===== config.mk =====
export PLATFORM = ihp-sg13g2
export DESIGN_NAME = uart_send_cfg
export DESIGN_NICKNAME = d
export VERILOG_FILES = /design/src/rtl/uart_send_cfg.sv
export SDC_FILE = /design/constraint.sdc
export NUM_CORES = 1
export LEC_CHECK = 0
export BUFFER_PORTS_ARGS = -buffer_cell sg13g2_buf_4
export CAP_MARGIN = 25
export CORE_MARGIN = 22
export CORE_UTILIZATION = 49
export CTS_BUF_LIST = sg13g2_buf_8
export DETAILED_ROUTE_END_ITERATION = 8
export PLACE_DENSITY = 0.78
export SLEW_MARGIN = 20
export SYNTH_ARGS = -nofsm -noshare
export SYNTH_HDL_FRONTEND = slang
export SYNTH_SLANG_ARGS = --single-unit

===== constraint.sdc =====
create_clock -name clk -period 1.16 [get_ports clk]
set_input_delay 0 -clock clk [delete_from_list [all_inputs] [get_ports clk]]
set_output_delay 0 -clock clk [all_outputs]
set_load 0.005 [all_outputs]

===== src/rtl/uart_send_cfg.sv =====
// uart_send_cfg: configurable UART transmitter.
// Frames are start bit, DATA_BITS data bits (LSB first), an optional parity bit
// and STOP_BITS stop bits. Each bit lasts CLKS_PER_BIT clocks. The serial line
// is registered and idles high.
module uart_send_cfg #(
  parameter int CLKS_PER_BIT = 625,
  parameter int DATA_BITS    = 8,
  parameter int PARITY       = 0,
  parameter int STOP_BITS    = 1
) (
  input  logic                 clk,
  input  logic                 rst,
  input  logic                 ready,
  input  logic [DATA_BITS-1:0] payload,
  output logic                 tx,
  output logic                 busy,
  output logic                 done
);

  // Widths fall back to 1 so illegal values still elaborate far enough to
  // reach the parameter checks below.
  localparam int CW = (CLKS_PER_BIT > 1) ? $clog2(CLKS_PER_BIT) : 1;
  localparam int IW = (DATA_BITS > 1) ? $clog2(DATA_BITS) : 1;

  localparam logic [CW-1:0] BAUD_LAST  = CW'(CLKS_PER_BIT - 1);
  localparam logic [IW-1:0] BIT_LAST   = IW'(DATA_BITS - 1);
  localparam logic          STOP_LAST  = (STOP_BITS == 2);
  localparam bit            HAS_PARITY = (PARITY != 0);
  localparam bit            ODD_PARITY = (PARITY == 1);

  localparam logic [2:0] S_IDLE   = 3'd0;
  localparam logic [2:0] S_START  = 3'd1;
  localparam logic [2:0] S_DATA   = 3'd2;
  localparam logic [2:0] S_PARITY = 3'd3;
  localparam logic [2:0] S_STOP   = 3'd4;

  // Elaboration-time parameter checks; illegal values are rejected, not clamped.
  if (CLKS_PER_BIT < 2) begin : g_chk_cpb
    $error("uart_send_cfg: CLKS_PER_BIT must be 2 or more");
  end
  if (DATA_BITS < 5 || DATA_BITS > 9) begin : g_chk_data
    $error("uart_send_cfg: DATA_BITS must be in 5..9");
  end
  if (PARITY < 0 || PARITY > 2) begin : g_chk_parity
    $error("uart_send_cfg: PARITY must be 0 (none), 1 (odd) or 2 (even)");
  end
  if (STOP_BITS < 1 || STOP_BITS > 2) begin : g_chk_stop
    $error("uart_send_cfg: STOP_BITS must be 1 or 2");
  end

  logic [2:0]           state_q, state_d;
  logic [CW-1:0]        baud_q, baud_d;
  logic [IW-1:0]        bit_idx_q, bit_idx_d;
  logic                 stop_idx_q, stop_idx_d;
  logic [DATA_BITS-1:0] shift_q, shift_d;
  logic                 par_q, par_d;
  logic                 tx_q, tx_d;
  logic                 busy_q, busy_d;
  logic                 done_q, done_d;
  logic                 bit_end;

  assign bit_end = (baud_q == BAUD_LAST);

  // Next-state logic; tx_d carries the line level for the bit being entered so
  // the registered tx changes exactly on bit boundaries.
  always_comb begin
    state_d    = state_q;
    baud_d     = baud_q;
    bit_idx_d  = bit_idx_q;
    stop_idx_d = stop_idx_q;
    shift_d    = shift_q;
    par_d      = par_q;
    tx_d       = tx_q;
    busy_d     = busy_q;
    done_d     = 1'b0;

    case (state_q)
      S_IDLE: begin
        tx_d   = 1'b1;
        busy_d = 1'b0;
        if (ready) begin
          shift_d    = payload;
          par_d      = ODD_PARITY ? ~(^payload) : (^payload);
          state_d    = S_START;
          baud_d     = '0;
          bit_idx_d  = '0;
          stop_idx_d = 1'b0;
          busy_d     = 1'b1;
          tx_d       = 1'b0;
        end
      end

      S_START: begin
        if (bit_end) begin
          baud_d  = '0;
          state_d = S_DATA;
          tx_d    = shift_q[0];
        end else begin
          baud_d = baud_q + 1'b1;
        end
      end

      S_DATA: begin
        if (bit_end) begin
          baud_d = '0;
          if (bit_idx_q == BIT_LAST) begin
            bit_idx_d = '0;
            if (HAS_PARITY) begin
              state_d = S_PARITY;
              tx_d    = par_q;
            end else begin
              state_d = S_STOP;
              tx_d    = 1'b1;
            end
          end else begin
            bit_idx_d = bit_idx_q + 1'b1;
            shift_d   = shift_q >> 1;
            tx_d      = shift_q[1];
          end
        end else begin
          baud_d = baud_q + 1'b1;
        end
      end

      S_PARITY: begin
        if (bit_end) begin
          baud_d  = '0;
          state_d = S_STOP;
          tx_d    = 1'b1;
        end else begin
          baud_d = baud_q + 1'b1;
        end
      end

      S_STOP: begin
        tx_d = 1'b1;
        if (bit_end) begin
          baud_d = '0;
          if (stop_idx_q == STOP_LAST) begin
            stop_idx_d = 1'b0;
            state_d    = S_IDLE;
            busy_d     = 1'b0;
            done_d     = 1'b1;
          end else begin
            stop_idx_d = 1'b1;
          end
        end else begin
          baud_d = baud_q + 1'b1;
        end
      end

      default: begin
        state_d    = S_IDLE;
        baud_d     = '0;
        bit_idx_d  = '0;
        stop_idx_d = 1'b0;
        tx_d       = 1'b1;
        busy_d     = 1'b0;
      end
    endcase
  end

  // State registers with synchronous reset; reset aborts any frame silently.
  always_ff @(posedge clk) begin
    if (rst) begin
      state_q    <= S_IDLE;
      baud_q     <= '0;
      bit_idx_q  <= '0;
      stop_idx_q <= 1'b0;
      shift_q    <= '0;
      par_q      <= 1'b0;
      tx_q       <= 1'b1;
      busy_q     <= 1'b0;
      done_q     <= 1'b0;
    end else begin
      state_q    <= state_d;
      baud_q     <= baud_d;
      bit_idx_q  <= bit_idx_d;
      stop_idx_q <= stop_idx_d;
      shift_q    <= shift_d;
      par_q      <= par_d;
      tx_q       <= tx_d;
      busy_q     <= busy_d;
      done_q     <= done_d;
    end
  end

  assign tx   = tx_q;
  assign busy = busy_q;
  assign done = done_q;

endmodule


==> metrics.md, run 1 <==
| Metric | Value |
|---|---|
| Via density | approximately 6.0 |
| Slowest cell delay on critical path | between 200 and 300 ps |
| Flops & latches, synth | 27 |
| Worst relative slew slack | a little over four fifths |
| Multiplexer share of the synthesized area | between 1 and 1.5% |
| Fin worst setup slack | 45.85 ps |
| Net Sw Frac | 16.88% |
| DR WL Metal3 | between 2000 and 2500 um |
| DR WL Metal4 | roughly 330 um |
| Critical path fanouts, max | 7 |
| GRT overflow | 0 |
| CP Cell Sequence | nor2b_1 -> and4_2 -> buf_2 -> a21oi_1 -> o21ai_1 -> nand2_1 |
| DRC | 0 |
| Simple-Gate Fraction of Synth Area | about 28% |
| Max rail drop VDD | 4.746 mV |
| Total power | 2.085 mW |
| Yosys top cell area share | between 40% and 50% |
| Clock Pin Slew Worst Setup and Hold Paths | 30 ps |
| Die Area | 0.01441 mm2 |
| Core Area | between 0.005 and 0.006 mm2 |
| Initial core utilization | 52.03% |
| TritonCTS buffer count | 5 |
| Ports | 14 |
| Hold Path Class | input port to register |
| FILL cells | approximately 290 |
| Metal4 usage | less than 1% |
| First-pass GRT wire length | 8064 um |
| Clock Latency Late Sink | 140 ps |
| Crit path time final | roughly 1100 ps |
| Power Density | between 600 and 700 mW/mm2 |
| Critical Path AT | approximately 1100 ps |
| Dpl cells | approximately 230 |
| Crit path launch type | register |
| Drt first-iter violations | 88 |
| Clock Power Share | about a quarter |
| Tot GR Track Use | ~5.1% |
| Largest family of logic cells by synthesized area | simple AND/OR/NAND/NOR gates |
| Area of the multi-input gates | 0.001372 mm2 |
| Compound-gate portion of the synthesized area | between 10% and 20% |
| Largest net degree at the start of global routing | 9 |
| Worst Path Required | 1190 ps |
| Max frequency | 0.8975 GHz |
| Crit path kind | register to register |
| CTS tree | built |
| Combinational power share | ~10% |
| Cell Area, Synth | around 0.0028 mm2 |
| Skew final | a little under 3 ps |
| Hold Path End | busy |
| Outcome | finished, final reports clean |
| Wl on Metal2 | 2589 um |
| Worst R2R Start | baud_q[9] |
| Xor/xnor share of the synthesized area | approximately 5.6% |
| Sequential Area | 0.001325 mm2 |
| DIE HEIGHT | roughly 120 um |
| Unique cell type count in the Yosys netlist | 32 |
| Top delay family on crit path | simple AND/OR/NAND/NOR gates |
| Num Clock Sinks | 27 |
| Worst slew pin tran | 394.7 ps |
| CP endpoint kind | register |
| Hold path startpoint | rst |
| Mean Syn Cell Area | 16.01 um2 |
| GRT busiest layer | Metal2 |
| Row count | 19 |
| Syn Inst Count | approximately 180 |
| Metal3 Usage GRT | 7.809% |
| NetSw | between 0.3 and 0.4 mW |
| N_taps | 0 |
| Slew Viols, Final | 0 |
| Main area contributors after synthesis | dfrbpq_1 47%, nand3_1 4.2%, nor2_1 4.1%, xor2_1 4.1%, o21ai_1 3.8% |
| R2R cell count | 6 |
| Leakage | 143.6 nW |
| Ant diodes | 0 |
| Reg2reg setup slack | about 46 ps |
| Hold path cells | 2 |
| Final nets | approximately 250 |
| Pins over their fanout limit | 0 |
| Synthesis Warnings | 1 |
| Vias in the first global route | ~1400 |
| Post-Route WL | between 5000 and 6000 um |
| Reg power frac | between 60% and 70% |
| Initial antenna violation count | 0 |
| Final worst path period share | 96.05% |
| Routed len/inst | ~21 um |
| Final count of hold timing violations | 0 |
| Final GP Congestion | 0.5002 |
| Port Buffer Count | 13 |
| Die X-Extent | approximately 120 um |
| Root Driver | buf_8 |
| Worst reg2reg endpoint | bit_idx_q[1] |
| Detailed Place HPWL | approximately 3900 um |
| Max_cap viols | 0 |
| Routing usage on Metal2 | about an eighth |
| Via count | ~1400 |
| Layout Area Growth over Synthesis | 21.19% |
| Fin cells | 240 |
| Post-synth top area cell | dfrbpq_1 |
| Share of layout cells above drive strength 1 | roughly 14% |
| CTS H-tree lvls | 2 |
| First-pass DRT Iterations | 4 |
| Hold slack final | 13.26 ps |
| Hold Buf Count CTS | 0 |
| Register area share after synthesis | 46.67% |
| Final setup fails | 0 |
| CP bufs+invs | 1 |
| Clock Path Buffers | 2 |
| Dpl ws | roughly 21 ps |
| Post-route ant nets | 0 |
| Critical path's slowest cell | and4_2 |
| P_int | around 1.7 mW |
## layout make-up
class | count | share of cell area [%]
clock buffer | 5 | 3.434
clock inverter | 1 | 0.1585
inverter | 5 | 0.7924
multi-input combinational | 135 | 39.94
sequential | 27 | 38.56
tie | 27 | 5.705
timing repair buffer | 40 | 11.41
## power groups by stage
stage          Combinational, mW  Sequential, mW  Clock (mW)
6_report                   0.213            1.33       0.538
5_1_grt                    0.233            1.34       0.585
4_1_cts                    0.206            1.33       0.552
3_5_place_dp               0.204            1.34           0
3_3_place_gp               0.197            1.34           0
2_1_floorplan              0.154            1.34           0
## synth_stat cells (all sizes together)
cell type,count
nand2,14
dfrbpq,27
nand3,13
a21oi,9
xor2,8
nor2,18
buf,9
and4,1
or2,5
nor4,2
mux2,2
a21o,5
inv,5
tiehi,1
o21ai,12
a221oi,3
a22oi,5
and3,2
nor2b,7
and2,1
or3,3
xnor2,3
nand2b,8
nand4,7
nor3,7
## sequential cells by signal, indices dropped and copies added, names as in the netlist
register / flops
baud_q: 10
shift_q: 8
bit_idx_q: 3
state_q: 3
tx: 1
done: 1
busy: 1
## repair_timing
| item | CTS | global route |
|---|---|---|
| endpoints found under the setup margin | 0 | 14 |
| gates resized for setup | 0 | 7 |
| setup buffers | 0 | 5 |
## layer usage
metal / vias up / share of wire [%]
Metal3: 73 / 43
Metal4: 0 / 6.4
Metal5: - / 0
Metal1: 740 / -
Metal2: 627 / 50
## cells in the final DEF, fill, tap and decap left out
| cell | Yosys | routed |
|---|---|---|
| nor3_2 | 2 | 3 |
| a21o_2 | 1 | 1 |
| a21o_1 | 4 | 4 |
| dfrbpq_1 | 27 | 26 |
| or3_1 | 3 | 3 |
| and2_2 | 1 | 1 |
| nand2b_1 | 8 | 8 |
| buf_8 | 0 | 5 |
| nor3_1 | 5 | 4 |
| a21oi_2 | 1 | 1 |
| xnor2_1 | 3 | 3 |
| and3_1 | 2 | 2 |
| nor4_1 | 2 | 2 |
| nand4_1 | 7 | 7 |
| nor2b_1 | 7 | 7 |
| dfrbpq_2 | 0 | 1 |
| a221oi_1 | 3 | 3 |
| nand3_1 | 13 | 13 |
| inv_1 | 5 | 6 |
| and4_2 | 0 | 1 |
| tiehi | 1 | 27 |
| nand2_1 | 14 | 14 |
| or2_1 | 5 | 5 |
| xor2_1 | 8 | 8 |
| o21ai_1 | 12 | 12 |
| a22oi_1 | 5 | 5 |
| nor2_1 | 16 | 15 |
| a21oi_1 | 8 | 8 |
| buf_4 | 1 | 13 |
| nor2_2 | 2 | 3 |
| buf_1 | 3 | 23 |
| buf_2 | 4 | 4 |
| mux2_1 | 2 | 2 |
## cells by family (layout without fill, tap and decap cells)
group	Yosys count	after routing
other	1	27
xor gates and xnor gates	11	11
DFF	27	27
buffers and inverters	14	51
and+or+nand+nor	88	88
AOI/OAI and AO/OA	34	34
muxes	2	2
## worst max path at each step
stage / startpoint / endpoint / slack, ps / depth (start not counted)
5_1_grt: baud_q[0] / baud_q[6] / -40 / 7
3_3_place_gp: baud_q[9] / bit_idx_q[1] / 60 / 6
4_1_cts: baud_q[9] / bit_idx_q[1] / 5 / 6
6_report: baud_q[9] / bit_idx_q[1] / 50 / 6
3_5_place_dp: baud_q[9] / bit_idx_q[1] / 20 / 6
2_1_floorplan: state_q[0] / state_q[0] / 80 / 7
## worst reg2reg max path, stage delays in order, from the launching register on
cell,delay [ps]
dfrbpq_1,200
nor2b_1,140
and4_2,270
buf_2,130
a21oi_1,90
o21ai_1,110
nand2_1,70
## through the flow
| step | util (%) | area [um2] | TNS (ps) |
|---|---|---|---|
| 3_3_place_gp | 59.76 | 3255 | 0 |
| 3_5_place_dp | 59.76 | 3255 | 0 |
| 6_report | 63.06 | 3435 | 0 |
| 2_1_floorplan | - | 3023 | 0 |
| 4_1_cts | 62.03 | 3378 | 0 |
| 5_1_grt | 63.06 | 3435 | -72.52 |
No activity file was read; power rests on OpenSTA's default activity.
==> run 2: changes to the inputs <==
--- a/config.mk
+++ b/config.mk
@@ -5,6 +5,7 @@
 export SDC_FILE = /design/constraint.sdc
 export NUM_CORES = 1
 export LEC_CHECK = 0
+export ABC_AREA = 1
 export BUFFER_PORTS_ARGS = -buffer_cell sg13g2_buf_4
 export CAP_MARGIN = 25
 export CORE_MARGIN = 22
==> metrics.md, run 2 <==
| Metric | Value |
|---|---|
| Syn Inst Count | roughly 220 |
| CTS H-tree lvls | 2 |
| Total power | between 2 and 2.5 mW |
| Clock Latency Late Sink | about 150 ps |
| Hold path cells | 3 |
| Initial core utilization | roughly half |
| Largest Register | baud_q |
| Skew final | approximately 2.5 ps |
| Critical path fanouts, max | 5 |
| Crit path kind | register to register |
| Ant diodes | 0 |
| N_taps | 0 |
| Cell Area, Synth | between 0.002 and 0.003 mm2 |
| Max frequency | 0.9425 GHz |
| P_int | 1.917 mW |
| Fin util | between 60% and 70% |
| Commonest non-fill, non-tap cell in the layout | nor2_1 |
| GRT overflow | 0 |
| Port Buffer Count | 13 |
| Simple-Gate Fraction of Synth Area | between 40 and 50% |
| Outcome | finished, final reports clean |
| Final GP Congestion | 0.4743 |
| Unique cell type count in the Yosys netlist | 23 |
| Crit path launch type | register |
| Main area contributors after synthesis | dfrbpq_1 44%, nor2_1 10%, nand2_1 7.5%, nand4_1 4.7%, nor2b_1 4.5% |
| Worst slew pin tran | around 300 ps |
| Pins over their fanout limit | 0 |
| Ports | 14 |
| Hold slack final | around 67 ps |
| Vias in the first global route | 1492 |
| Combinational power share | a little under a fifth |
| R2R cell count | 9 |
| Largest net degree at the start of global routing | 9 |
| CP endpoint kind | register |
| Register area share after synthesis | roughly 44% |
| Hold Buf Count CTS | 0 |
| Detailed Place HPWL | about 3600 um |
| Xor/xnor share of the synthesized area | less than 1% |
| NetSw | 0.5189 mW |
| Hold Path Class | input port to register |
| Core Area | ~0.0059 mm2 |
| Initial antenna violation count | 0 |
| TritonCTS buffer count | 5 |
| Top-count cell post-synth | nor2_1 |
| Share of layout cells above drive strength 1 | between 20% and 30% |
| Clock Pin Slew Worst Setup and Hold Paths | roughly 30 ps |
| First-pass DRT Iterations | 4 |
| Flops & latches, synth | 27 |
| Clock Power Share | between 20% and 30% |
| Worst Path Required | ~1200 ps |
| Critical Path AT | around 1100 ps |
| DRC | 0 |
| Largest register FFs | 10 |
| Layout Area Growth over Synthesis | 19.58% |
| Net Sw Frac | between 20% and 30% |
| Largest family of logic cells by synthesized area | simple AND/OR/NAND/NOR gates |
| Area of the multi-input gates | 0.001457 mm2 |
| Post-synth top area cell | dfrbpq_1 |
| CTS tree | built |
| Multiplexer share of the synthesized area | 0% |
| Slew Viols, Final | 0 |
| Root Driver | buf_8 |
| Num Clock Sinks | 27 |
| Clock Path Buffers | 2 |
| Ys flop type | dfrbpq_1 |
| RSZ-0062 raised after global routing | true |
| Power Density | 680.5 mW/mm2 |
| Final setup fails | 0 |
| Max rail drop VDD | 9.090 mV |
| Drt first-iter violations | 81 |
| Yosys top cell area share | between 40% and 50% |
| Most frequent cells after synthesis | 43 x nor2_1, 31 x nand2_1, 27 x dfrbpq_1, 15 x nor2b_1 |
| Final worst path period share | about nine tenths |
| Tot GR Track Use | 4.885% |
| Die Area | around 0.015 mm2 |
| Compound-gate portion of the synthesized area | 4.302% |
| Row count | 20 |
| FILL cells | roughly 310 |
| Post-Route WL | 4686 um |
| Via density | a little over 5 |
| Final nets | approximately 290 |
| Leakage | between 150 and 200 nW |
| Most frequent cells in the layout | 42 x nor2_1, 30 x nand2_1, 27 x tiehi |
| Final count of hold timing violations | 0 |
| Reg power frac | around three fifths |
| Crit path time final | 1061 ps |
| Fin cells | 273 |
| Synthesis Warnings | 1 |
| Dpl cells | roughly 270 |
| Largest regs | baud_q x10, shift_q x8 |
| Max_cap viols | 0 |
| Via count | ~1400 |
| Mean Syn Cell Area | 13.80 um2 |
| Post-route ant nets | 0 |
| Worst relative slew slack | between 80% and 90% |
| Sequential Area | 0.001328 mm2 |
| Routed len/inst | ~17 um |
| First-pass GRT wire length | about 8000 um |
| DIE HEIGHT | 122.2 um |
| Die X-Extent | roughly 120 um |
run 2: changes by cell type after synthesis, moves of 8 or more:
cell and change:
inv_1 +8, nand2_1 +17, nand2_2 +9, nor2_1 +27, nor2_2 +8, nor2b_1 +8
nor3_1 +8, o21ai_1 -11, xor2_1 -8
run 2: cells by family after synthesis:
group	Yosys count
simple gates	148
flops	27
other cells	1
xor+xnor	2
buf+inv	25
compound gates	14
run 2: final cells by class:
| cell class | instances | area share, % |
|---|---|---|
| flip-flops and latches | 27 | 37.10 |
| clock inverters | 1 | 0.1521 |
| multi-input cells | 164 | 40.70 |
| repair buffers | 31 | 9.985 |
| inverters | 18 | 3.294 |
| clock buffers | 5 | 3.294 |
| tie cells | 27 | 5.474 |
run 2: power by group through the flow:
stage | clock [mW] | sequential [mW] | combinational [mW]
2_1_floorplan | 0 | 1.42 | 0.334
3_3_place_gp | 0 | 1.43 | 0.422
3_5_place_dp | 0 | 1.43 | 0.428
4_1_cts | 0.565 | 1.42 | 0.430
5_1_grt | 0.603 | 1.43 | 0.520
6_report | 0.548 | 1.42 | 0.465
run 2: worst paths after layout:
kind                                 from         end  slack (ps)
worst max-delay path            baud_q[2]  state_q[1]         100
worst min-delay path                ready        busy          70
worst max register to register  baud_q[2]  state_q[1]         100
worst min register to register       busy        busy         300
run 2: repair_timing:
action	CTS	global route
setup buffers	0	1
gates resized for setup	0	11
endpoints found under the hold margin	0	0
endpoints found under the setup margin	0	17
run 2: critical path, cell delays in order, from the launching register on:
cell	delay [ps]
dfrbpq_1	220
inv_4	40
nand2_2	40
nor2_2	60
nand3_1	140
buf_2	120
nand2_2	70
buf_1	90
nand3_1	70
a21oi_1	90
run 2: per-layer routing:
| metal | track usage [%] | wire length (um) | vias to the layer above |
|---|---|---|---|
| Metal3 | 7.521 | 2103 | 17 |
| Metal4 | 0 | 78 | 0 |
| Metal1 | - | - | 807 |
| Metal5 | 0 | 0 | - |
| Metal2 | 12.67 | 2503 | 583 |
run 2: metrics by stage:
| stage | setup TNS [ps] | setup WS (ps) | area, um2 |
|---|---|---|---|
| after global placement | 0 | 67.41 | 3400 |
| after detailed placement | 0 | 39.07 | 3400 |
| after global routing | -4.185 | -4.185 | 3580 |
| final | 0 | 99.00 | 3580 |
| after CTS | 0 | 19.08 | 3524 |
| after floorplan | 0 | 182.9 | 3182 |
==> run 3: changes to the inputs <==
--- a/config.mk
+++ b/config.mk
@@ -7,12 +7,12 @@
 export LEC_CHECK = 0
 export ABC_AREA = 1
 export BUFFER_PORTS_ARGS = -buffer_cell sg13g2_buf_4
-export CAP_MARGIN = 25
+export CAP_MARGIN = 20
 export CORE_MARGIN = 22
-export CORE_UTILIZATION = 49
+export CORE_UTILIZATION = 40
 export CTS_BUF_LIST = sg13g2_buf_8
 export DETAILED_ROUTE_END_ITERATION = 8
-export PLACE_DENSITY = 0.78
+export PLACE_DENSITY = 0.67
 export SLEW_MARGIN = 20
 export SYNTH_ARGS = -nofsm -noshare
 export SYNTH_HDL_FRONTEND = slang
==> metrics.md, run 3 (synthesis results as in run 2) <==
| Metric | Value |
|---|---|
| Outcome | finished, final reports clean |
| Max rail drop VDD | 4.792 mV |
| DR WL Metal4 | around 66 um |
| Power Density | a little under 700 mW/mm2 |
| Final nets | 287 |
| Critical Path AT | 1100 ps |
| Max_cap viols | 0 |
| CTS tree | built |
| Critical path fanouts, max | 8 |
| Row count | 22 |
| Wl on Metal2 | 2660 um |
| Hold Buf Count CTS | 0 |
| Fin worst setup slack | between 80 and 90 ps |
| Max frequency | 0.9298 GHz |
| First-pass DRT Iterations | 4 |
| CP bufs+invs | 3 |
| Leakage | 236.3 nW |
| DIE HEIGHT | 130.5 um |
| Layout Area Growth over Synthesis | 20.00% |
| Largest net degree at the start of global routing | 9 |
| Largest regs | baud_q x10, shift_q x8 |
| Dpl cells | ~270 |
| Num Clock Sinks | 27 |
| Final worst path period share | between 90% and 100% |
| Tot GR Track Use | under 10% |
| Crit path time final | 1075 ps |
| Critical path's slowest cell | dfrbpq_2 |
| Largest Register | baud_q |
| Worst Path Required | between 1000 and 1500 ps |
| Skew final | a little under 4 ps |
| Port Buffer Count | 13 |
| Fin cells | around 280 |
| Detailed Place HPWL | ~3700 um |
| Via count | around 1400 |
| Dpl ws | -7.061 ps |
| Slowest cell delay on critical path | 220 ps |
| Clock Pin Slew Worst Setup and Hold Paths | about 30 ps |
| Routed len/inst | 17.40 um |
| DRC | 0 |
| DR WL Metal3 | 2059 um |
| CTS H-tree lvls | 2 |
| Initial antenna violation count | 0 |
| Worst slew pin tran | ~190 ps |
| Worst path most repeated cell | inv_2 |
| Die X-Extent | approximately 130 um |
| Slew Viols, Final | 0 |
| Root Driver | buf_8 |
| Vias in the first global route | around 1500 |
| TritonCTS buffer count | 5 |
| Crit path kind | register to register |
| Clock Latency Late Sink | roughly 150 ps |
| Die Area | 0.01703 mm2 |
| Final setup fails | 0 |
| RSZ-0062 raised after global routing | true |
| Ports | 14 |
| Drt first-iter violations | a little under 70 |
| Via density | 5.189 |
| Final GP Congestion | just under 0.5 |
| Crit path launch type | register |
| Final count of hold timing violations | 0 |
| Post-route ant nets | 0 |
| Most frequent cells in the layout | 42 x nor2_1, 29 x nand2_1, 27 x tiehi |
| Core Area | 0.007185 mm2 |
| Pins over their fanout limit | 0 |
| Worst relative slew slack | between 90% and 100% |
| GRT overflow | 0 |
| Top delay family on crit path | simple AND/OR/NAND/NOR gates |
| Largest register FFs | 10 |
| CP Cell Sequence | inv_2 -> nor3_2 -> inv_2 -> buf_4 -> nor2b_1 -> nor2_1 -> nand4_1 -> nand2_1 -> nor2_2 |
| N_taps | 0 |
| Commonest non-fill, non-tap cell in the layout | nor2_1 |
| CP endpoint kind | register |
| Ant diodes | 0 |
| Clock Path Buffers | 2 |
| Setup Total Neg Slack | 0 ps |
| Initial core utilization | a little over two fifths |
| Share of layout cells above drive strength 1 | between 20% and 30% |
| Post-Route WL | ~4800 um |
| Hold Path Class | input port to register |
| First-pass GRT wire length | between 8000 and 9000 um |
==> run 3: tightest hold or removal path, cell delays in order <==
cell     delay [ps]
buf_4            60
nand2_1          50
a21oi_1          60
==> run 3: metal layers <==
metal | part of all wire [%] | GRT usage [%]
Metal5 | 0 | 0
Metal4 | 1.4 | 0
Metal3 | 43 | 6.456
Metal2 | 56 | 10.27
==> run 3: metrics by stage <==
step	hold WS (ps)	cell area, um2	utilization (%)	total power [mW]
after detailed placement	210.7	3407	47.42	1.865
after global placement	211.3	3407	47.42	1.862
after CTS	56.53	3533	49.17	2.425
after global routing	65.59	3593	50.00	2.534
final	62.86	3593	50.00	2.424
after floorplan	127.7	3182	-	1.757
==> run 3: timing repair <==
action	in CTS	in global routing
setup buffers	0	4
resized for setup	1	10
endpoints found under the hold margin	0	0
pin swaps	0	4
endpoints found under the setup margin	1	15
==> run 3: area by class of cell <==
class,count,area (um2)
Clock buffer,5,117.9
Clock inverter,1,5.443
Fill cell,448,3593
Inverter,18,119.8
Multi-Input combinational cell,164,1453
Sequential cell,27,1328
Tie cell,27,196.0
Timing Repair Buffer,33,372.0
==> run 3: report_power, final <==
| part | internal, mW | switching, mW | total, mW |
|---|---|---|---|
| combinational | 0.202 | 0.245 | 0.447 |
| clock | 0.321 | 0.229 | 0.551 |
| sequential | 1.38 | 0.0427 | 1.43 |
| total | 1.91 | 0.517 | 2.42 |
==> run 3: worst paths after layout <==
check / from / end / slack (ps) / depth (start not counted)
worst min register to register: busy / busy / 300 / 2
worst max register to register: state_q[1] / shift_q[2] / 80 / 9
worst min-delay path: ready / busy / 60 / 3
worst max-delay path: state_q[1] / shift_q[2] / 80 / 9
